==> config.mk <==
export PLATFORM = ihp-sg13g2
export DESIGN_NAME = retire_trace_fifo
export DESIGN_NICKNAME = d
export VERILOG_FILES = /design/src/rtl/retire_trace_fifo.sv
export SDC_FILE = /design/constraint.sdc
export NUM_CORES = 2
export LEC_CHECK = 0
export ABC_AREA = 1
export BUFFER_PORTS_ARGS = -buffer_cell sg13g2_buf_4
export CAP_MARGIN = 20
export CORE_ASPECT_RATIO = 0.9
export CORE_MARGIN = 30
export CORE_UTILIZATION = 35
export CTS_CLUSTER_SIZE = 5
export DETAILED_ROUTE_END_ITERATION = 10
export PLACE_DENSITY = 0.48
export SLEW_MARGIN = 20
export SYNTH_ARGS = -nofsm -noshare
export SYNTH_HDL_FRONTEND = slang
export SYNTH_SLANG_ARGS = --single-unit
==> constraint.sdc <==
create_clock -name clk_i -period 1.8 [get_ports clk_i]
set_clock_uncertainty 0.1 [all_clocks]
set_input_delay 0.09 -clock clk_i [delete_from_list [all_inputs] [get_ports clk_i]]
set_output_delay 0.09 -clock clk_i [all_outputs]
set_load 0.05 [all_outputs]
==> src/rtl/retire_trace_fifo.sv <==
`default_nettype none
// ============================================================================
// Module   : retire_trace_fifo
// Purpose  : Buffers per-instruction retirement events (PC, instruction, rd
//            write-back, store) into a DEPTH-entry FIFO drained by a
//            valid/ready consumer. Stores seen before their retire pulse are
//            held in a pending register and attached to that retirement.
//            Retirements arriving while full are dropped and counted.
// Revision : 1.0  initial release
// ============================================================================
module retire_trace_fifo #(
    parameter int XLEN  = 32,
    parameter int DEPTH = 8
) (
    input  logic                       clk_i,
    input  logic                       rstn_i,
    input  logic                       update_i,
    input  logic [XLEN-1:0]            pc_i,
    input  logic [XLEN-1:0]            instr_i,
    input  logic [4:0]                 reg_addr_i,
    input  logic [XLEN-1:0]            reg_data_i,
    input  logic                       mem_wrt_i,
    input  logic [XLEN-1:0]            mem_addr_i,
    input  logic [XLEN-1:0]            mem_data_i,
    output logic                       trace_valid_o,
    input  logic                       trace_ready_i,
    output logic [XLEN-1:0]            trace_pc_o,
    output logic [XLEN-1:0]            trace_instr_o,
    output logic [4:0]                 trace_rd_o,
    output logic [XLEN-1:0]            trace_rd_data_o,
    output logic                       trace_mem_wrt_o,
    output logic [XLEN-1:0]            trace_mem_addr_o,
    output logic [XLEN-1:0]            trace_mem_data_o,
    output logic [$clog2(DEPTH):0]     count_o,
    output logic                       full_o,
    output logic                       empty_o,
    output logic [15:0]                drop_cnt_o,
    output logic [31:0]                retire_cnt_o
);

    localparam int AW = $clog2(DEPTH);
    localparam int CW = AW + 1;
    localparam logic [CW-1:0] C_DEPTH = CW'(DEPTH);

    // Entry storage, one array per field
    logic [XLEN-1:0] r_pc_mem    [DEPTH];
    logic [XLEN-1:0] r_instr_mem [DEPTH];
    logic [4:0]      r_rd_mem    [DEPTH];
    logic [XLEN-1:0] r_rdd_mem   [DEPTH];
    logic            r_mw_mem    [DEPTH];
    logic [XLEN-1:0] r_ma_mem    [DEPTH];
    logic [XLEN-1:0] r_md_mem    [DEPTH];

    logic [AW-1:0]   r_wr_ptr;
    logic [AW-1:0]   r_rd_ptr;
    logic [CW-1:0]   r_count;
    logic [15:0]     r_drop_cnt;
    logic [31:0]     r_retire_cnt;

    logic            r_pend;
    logic [XLEN-1:0] r_pend_addr;
    logic [XLEN-1:0] r_pend_data;

    logic            w_valid;
    logic            w_full;
    logic            w_pop;
    logic            w_push;
    logic            w_drop;
    logic            w_st_wrt;
    logic [XLEN-1:0] w_st_addr;
    logic [XLEN-1:0] w_st_data;
    logic [XLEN-1:0] w_rd_data;

    assign w_valid = (r_count != '0);
    assign w_full  = (r_count == C_DEPTH);
    assign w_pop   = w_valid && trace_ready_i;
    // A pop in the same cycle frees the slot, so a full FIFO still accepts
    assign w_push  = update_i && (!w_full || w_pop);
    assign w_drop  = update_i && w_full && !w_pop;

    // Same-cycle store wins over the pending one; no store means all-zero fields
    assign w_st_wrt  = mem_wrt_i || r_pend;
    assign w_st_addr = mem_wrt_i ? mem_addr_i : (r_pend ? r_pend_addr : '0);
    assign w_st_data = mem_wrt_i ? mem_data_i : (r_pend ? r_pend_data : '0);
    assign w_rd_data = (reg_addr_i == 5'd0) ? '0 : reg_data_i;

    // Entry write port; contents are only observed through valid-gated outputs
    always_ff @(posedge clk_i) begin
        if (w_push) begin
            r_pc_mem[r_wr_ptr]    <= pc_i;
            r_instr_mem[r_wr_ptr] <= instr_i;
            r_rd_mem[r_wr_ptr]    <= reg_addr_i;
            r_rdd_mem[r_wr_ptr]   <= w_rd_data;
            r_mw_mem[r_wr_ptr]    <= w_st_wrt;
            r_ma_mem[r_wr_ptr]    <= w_st_addr;
            r_md_mem[r_wr_ptr]    <= w_st_data;
        end
    end

    // Pointers, occupancy and the drop/retire counters
    always_ff @(posedge clk_i or negedge rstn_i) begin
        if (!rstn_i) begin
            r_wr_ptr     <= '0;
            r_rd_ptr     <= '0;
            r_count      <= '0;
            r_drop_cnt   <= '0;
            r_retire_cnt <= '0;
        end else begin
            if (w_push) r_wr_ptr <= r_wr_ptr + AW'(1);
            if (w_pop)  r_rd_ptr <= r_rd_ptr + AW'(1);
            case ({w_push, w_pop})
                2'b10:   r_count <= r_count + CW'(1);
                2'b01:   r_count <= r_count - CW'(1);
                default: r_count <= r_count;
            endcase
            if (w_drop && (r_drop_cnt != 16'hFFFF)) r_drop_cnt <= r_drop_cnt + 16'd1;
            if (update_i) r_retire_cnt <= r_retire_cnt + 32'd1;
        end
    end

    // Pending store: a retire consumes it (a same-cycle store goes straight
    // into the retiring entry), otherwise a store loads or overwrites it
    always_ff @(posedge clk_i or negedge rstn_i) begin
        if (!rstn_i) begin
            r_pend      <= 1'b0;
            r_pend_addr <= '0;
            r_pend_data <= '0;
        end else if (update_i) begin
            r_pend      <= 1'b0;
        end else if (mem_wrt_i) begin
            r_pend      <= 1'b1;
            r_pend_addr <= mem_addr_i;
            r_pend_data <= mem_data_i;
        end
    end

    // Head entry is driven from registered state only, zeroed when empty
    assign trace_valid_o    = w_valid;
    assign trace_pc_o       = w_valid ? r_pc_mem[r_rd_ptr]    : '0;
    assign trace_instr_o    = w_valid ? r_instr_mem[r_rd_ptr] : '0;
    assign trace_rd_o       = w_valid ? r_rd_mem[r_rd_ptr]    : '0;
    assign trace_rd_data_o  = w_valid ? r_rdd_mem[r_rd_ptr]   : '0;
    assign trace_mem_wrt_o  = w_valid ? r_mw_mem[r_rd_ptr]    : 1'b0;
    assign trace_mem_addr_o = w_valid ? r_ma_mem[r_rd_ptr]    : '0;
    assign trace_mem_data_o = w_valid ? r_md_mem[r_rd_ptr]    : '0;

    assign count_o      = r_count;
    assign full_o       = w_full;
    assign empty_o      = !w_valid;
    assign drop_cnt_o   = r_drop_cnt;
    assign retire_cnt_o = r_retire_cnt;

endmodule
`default_nettype wire
Yosys cells after proc, flatten, opt, wreduce, memory -nomap -nowiden
Memories as Yosys holds them, arrays and structs flattened.
Index checks and enable logic that the tools add are counted.
{"block": "op_classes", "addsub": 6, "mul": 0, "div_mod_pow": 0, "n_lt_le_gt_ge": 0, "n_eq_ne": 4, "n_shift": 0, "mux": 17, "bitwise": 1, "n_reduce_logical": 15}
{"cell": "2-to-1 mux 32 bit", "n": 10}
{"cell": "adder 32 x 1 -> 32 bit, second input constant", "n": 1}
{"cell": "adder 16 x 1 -> 16 bit, second input constant", "n": 1}
{"cell": "inequality test 16 bit, second input constant", "n": 1}
{"cell": "case mux 4 bit (2 select lines)", "n": 1}
{"cell": "adder 3 x 1 -> 3 bit, second input constant", "n": 2}
{"cell": "logical AND 1 bit", "n": 5}
{"cell": "logical NOT 5 bit", "n": 1}
{"cell": "2-to-1 mux 1 bit", "n": 5}
{"cell": "2-to-1 mux 5 bit", "n": 1}
{"cell": "adder 4 x 1 -> 4 bit, second input constant", "n": 1}
{"cell": "== test 4 bit, second input constant", "n": 1}
{"cell": "nonzero test 2 bit", "n": 2}
{"cell": "nonzero test 4 bit", "n": 1}
{"cell": "subtractor 4 x 1 -> 4 bit, second input constant", "n": 1}
{"cell": "logical NOT 1 bit", "n": 3}
{"cell": "== test 2 x 1 -> 1 bit, second input constant", "n": 1}
{"cell": "== test 2 bit, second input constant", "n": 1}
{"cell": "logical OR 1 bit", "n": 2}
{"cell": "AND reduction 2 bit", "n": 1}
{"cell": "NOT 1 bit", "n": 1}
{"block": "totals", "register_bits": 123, "latchBits": 0, "ram_bits": 1328, "mem_bits_ro": 0, "in_bits": 170, "out_inout_bits": 221, "elab_cells": 58, "mem_count": 7}
{"name": "r_instr_mem", "depth": 8, "width": 32, "rd": 1, "rd_clocked_by_memory_dff": 0, "write_ports": 1, "line": "47", "rtl": "logic [XLEN-1:0] r_instr_mem [DEPTH];"}
{"name": "r_ma_mem", "depth": 8, "width": 32, "rd": 1, "rd_clocked_by_memory_dff": 0, "write_ports": 1, "line": "51", "rtl": "logic [XLEN-1:0] r_ma_mem [DEPTH];"}
{"name": "r_md_mem", "depth": 8, "width": 32, "rd": 1, "rd_clocked_by_memory_dff": 0, "write_ports": 1, "line": "52", "rtl": "logic [XLEN-1:0] r_md_mem [DEPTH];"}
{"name": "r_pc_mem", "depth": 8, "width": 32, "rd": 1, "rd_clocked_by_memory_dff": 0, "write_ports": 1, "line": "46", "rtl": "logic [XLEN-1:0] r_pc_mem [DEPTH];"}
{"name": "r_rdd_mem", "depth": 8, "width": 32, "rd": 1, "rd_clocked_by_memory_dff": 0, "write_ports": 1, "line": "49", "rtl": "logic [XLEN-1:0] r_rdd_mem [DEPTH];"}
{"name": "r_rd_mem", "depth": 8, "width": 5, "rd": 1, "rd_clocked_by_memory_dff": 0, "write_ports": 1, "line": "48", "rtl": "logic [4:0] r_rd_mem [DEPTH];"}
{"name": "1 more memories"}

Logic depth before layout (Yosys ltp)
{"block": "depth", "depth_word": 6, "depth_mapped": 15, "ltp_nobuf": 14}

Least setup slack after synthesis
OpenSTA, ideal clock, no wires.
{"block": "synth_path", "path_kind": "flip-flop to flip-flop", "start": "register r_count[1], in the netlist count_o[1]", "end": "register r_count[3], in the netlist count_o[3]", "setup_ps": 130, "arrival_ps": 1829, "t_required_ps": 1570, "slack_ps": -259, "path_stages_with_launch": 14, "path_buffers": 0, "period_less_slack_ps": 2059, "cell_sequence": "dfrbpq_1 -> nor2_1 -> inv_1 -> nor3_1 -> nor2_1 -> inv_1 -> nor2_1 -> xnor2_1 -> inv_1 -> nor2_1 -> nand3_1 -> inv_1 -> o21ai_1 -> xnor2_1"}
{"block": "synth_via", "elab_chain_cells": 6, "word_cells_on_any_way": 12, "cone_classes": "2 x add/sub; 3 x eq/ne; 1 x mux; 6 x reduce/logical"}
{"element": "from (decl)", "line": "56", "rtl": "logic [CW-1:0] r_count;"}
{"element": "from (signal assigned)", "line": "112", "rtl": "2'b10: r_count <= r_count + CW'(1);"}
{"element": "from (signal assigned)", "line": "113", "rtl": "2'b01: r_count <= r_count - CW'(1);"}
{"element": "from (signal assigned)", "line": "114", "rtl": "default: r_count <= r_count;"}
{"element": "== test 4 bit / nonzero test 4 bit (equally long branches)", "line": "75, 74"}
{"element": "logical NOT 1 bit / logical AND 1 bit (equally long branches)", "line": "78, 76"}
{"element": "logical OR 1 bit", "line": "78", "rtl": "assign w_push = update_i && (!w_full || w_pop);"}
{"element": "logical AND 1 bit", "line": "78"}
{"element": "== test 2 x 1 -> 1 bit / == test 2 bit (equally long branches)", "line": "111", "rtl": "case ({w_push, w_pop})"}
{"element": "case mux 4 bit (2 select lines) / nonzero test 2 bit (equally long branches)"}
Parallel ways exist; a longest one is shown, timed or not.
A chain may end at the register's enable or synchronous reset.

==> impl_metrics.ini <==
[run_status]
run_status = finished, violations left
violations = fanout limit, setup timing

[power]
power.density_nw_per_um2 = 999
switching_power_mw = 47.3
vdd_drop_max_mv = 25.2
p_int_mw = 124
clkPwrFrac_pct = 26.4
p_comb_share_pct = 34.2
totalPowerFinal_mw = 172
power_frac_seq_pct = 39.4
p_leak_nw = 12500
sw_frac_of_total_pct = 27.6

[final_layout]
fin_cells = 9805
postLayoutCoreUtil_pct = 49.4
antenna_cells = 0
drive_gt1_share_pct = 17.1
syn_to_final_growth_pct = 40.9
fin_area_um2 = 172000
nNetsFinal = 9936

[sta]
whs_ns = 0.184
tns_ns = -4.81
period_needed_ns = 1.96
drv_slew = 0
rsz0062_at_grt = yes
timing.fmax_ghz = 0.511
tightest_slew_ns = 0.565
period_share_pct = 109
hold_violations = 0
setup_viol_count_final = 112
relSlewSlack_pct = 77.5
fanout_violations = 1
setup_ws_ns = -0.157

[synth]
syn_inst = 7010
synthDistinctLibCells = 30
synth_area_um2 = 122000
ys_warn_count = 1
syn_avg_cell_area_um2 = 17.4
synth_most_common_cell = dfrbpq_1
yosysSeqAreaShare_pct = 58.3
ys.flop_type = dfrbpq_1
synth_common_cells = 1,451 x dfrbpq_1, 869 x a21oi_1, 686 x nor2_1
yosysTopAreaCell = dfrbpq_1
synth_top_area_share_pct = 58.3
ys_seq_elements = 1451
netlist_top_cells_area = dfrbpq_1 58%, a21oi_1 6.5%, nand3_1 4.5%, o21ai_1 4.1%, nor2_1 4.1%

[setup_path]
worst_ep_required_time_ns = 2.02
crit_type = input pin to flip-flop
cp-end-kind = flip-flop
crit_fanout = 3
arrival_ns = 2.18
cp-start-kind = input pin

[placed_design]
finalWeightedCongestion = 0.496
dp_hpwl_um = 218000
pre_cts_slack_ns = -0.328
placed_cell_area_um2 = 143000
portBuffers = 390
dp_cells = 9092

[routing]
drt_iter0_drc = 2141
wl_metal2_um = 151000
first_pass_iters = 7
drtAntennaViolNets = 0
via_per_inst = 5.57
wl_per_cell_um = 29.6
route.vias.total = 54600
metal4_length_um = 2620
routed_wl_um = 291000
highest_layer = Metal5
drc = 0
wl_metal3_um = 137000

[die]
initial_utilization_pct = 35.0
fp.dieW_um = 682
core_um2 = 348000
die_area_um2 = 423000
rows = 148
tap_cells = 0
die_h_um = 620
io_pins = 391

[cts]
clkSinkCount = 1451
clockBufferDepth = 4
htreeDepth = 6
cts_root_buf = buf_16
clkTransAtPathRegs_ns = 0.02
cts_tree = done
clk-insertion-delay-late_ns = 0.46
cts-buffers-inserted = 372

[grt]
antenna_found_initial = 0
overflow = 0
track_usage_pct = 8.69
grt_max_degree = 17
grt_pass1_vias = 58500
grt_pass1_wl_um = 434000

[worst_hold_path]
min_path_type = flip-flop to flip-flop

[job]
drv_cap = 0
## power by group through the flow
| stage | sequential (mW) | combinational (mW) | clock, mW |
|---|---|---|---|
| after floorplan | 66.6 | 29.9 | 0 |
| after global routing | 68.8 | 63.9 | 47.1 |
| after detailed placement | 68.0 | 49.3 | 0 |
| final | 67.7 | 58.7 | 45.2 |
| after global placement | 67.8 | 49.0 | 0 |
| after CTS | 67.8 | 57.9 | 45.6 |
## cell families (layout without fill, tap and decap cells)
family / after synthesis / after routing / synth area share (%)
XOR/XNOR: 47 / 47 / 0.560
flip-flops: 1451 / 1451 / 58.3
other: 1 / 1328 / 0.00596
AND/OR/NAND/NOR: 2704 / 2704 / 18.7
multiplexers: 256 / 256 / 3.81
AO/OA/AOI/OAI: 1694 / 1694 / 13.0
buffers and inverters: 857 / 2325 / 5.54
## metal layers
metal / up-vias / GRT usage, %
Metal4: 2 / 0.0327
Metal2: 25000 / 19.8
Metal3: 422 / 15.2
Metal1: 29200 / -
Metal5: - / 0
## sequential cells by signal (all words and copies together) (netlist names), 8 cells and up
signal	cells
drop_cnt_o	16
r_instr_mem	256
r_ma_mem	256
r_md_mem	256
r_mw_mem	8
r_pc_mem	256
r_pend_addr	32
r_pend_data	32
r_rd_mem	40
r_rdd_mem	256
retire_cnt_o	32
## layout make-up
type | count | area, um^2
tie | 1328 | 9640
clock inverter | 1 | 5.44
timing repair buffer | 1739 | 27600
inverter | 173 | 969
clock buffer | 412 | 18300
multi-input combinational | 4701 | 44200
fill | 19500 | 176000
sequential | 1451 | 71100
## timing repair
item / 4_1_cts / 5_1_grt
endpoints found under the hold margin: 1475 / 0
setup buffers: 38 / 25
resized for setup: 683 / 158
pin swaps: 111 / 78
hold buffers: 237 / 0
setup endpoints to repair: 1207 / 898
## layout by cell type (no fill, tap or decap)
cell type / Yosys / layout
inv_1: 173 / 167
xnor2_1: 32 / 32
mux2_1: 256 / 256
nor2_1: 686 / 681
nand2_1: 629 / 618
dfrbpq_2: 0 / 14
inv_2: 0 / 3
a21oi_1: 869 / 855
nand4_1: 9 / 9
nor2b_2: 3 / 3
a21o_1: 1 / 1
nand3b_1: 1 / 1
nor4_1: 1 / 1
buf_1: 422 / 418
nor3_2: 5 / 8
and3_1: 167 / 63
a21oi_2: 0 / 14
xor2_1: 15 / 15
and3_2: 0 / 104
tiehi: 1 / 1328
dfrbpq_1: 1451 / 1437
inv_4: 0 / 4
buf_16: 1 / 478
nand2b_1: 532 / 532
buf_2: 204 / 225
o21ai_1: 553 / 553
buf_4: 54 / 385
dlygate4sd3_1: 0 / 236
nor3_1: 11 / 8
nand3_1: 607 / 607
nor2_2: 4 / 9
and2_1: 2 / 2
dlygate4sd2_1: 0 / 1
a22oi_1: 271 / 271
nand2_2: 7 / 18
buf_8: 3 / 408
nor2b_1: 40 / 40
## final timing paths
check	startpoint	end	slack [ns]	cells past startpoint
max	update_i	retire_cnt_o[18]$_DFFE_PN0P_	-0.16	19
min	r_ma_mem[7][7]$_DFFE_PP_	r_ma_mem[7][7]$_DFFE_PP_	0.18	2
max reg2reg	retire_cnt_o[0]$_DFFE_PN0P_	retire_cnt_o[18]$_DFFE_PN0P_	-0.02	16
min reg2reg	r_ma_mem[7][7]$_DFFE_PP_	r_ma_mem[7][7]$_DFFE_PP_	0.18	2
max in group asynchronous	rstn_i	r_pend_data[19]$_DFFE_PN0P_	0.84	4
min in group asynchronous	rstn_i	r_pend_data[13]$_DFFE_PN0P_	0.28	3
## worst max-delay path, cell delays in order
cell	delay, ns
dlygate4sd3_1	0.35
buf_4	0.10
dlygate4sd2_1	0.22
nand2_2	0.08
nor2_2	0.08
nand2_2	0.07
nor3_2	0.15
nand4_1	0.17
buf_1	0.11
nor3_2	0.11
buf_1	0.09
buf_1	0.06
buf_1	0.07
buf_1	0.06
buf_1	0.07
buf_1	0.06
buf_1	0.06
buf_1	0.07
xor2_1	0.11
Power figures use the tool's default switching activity.
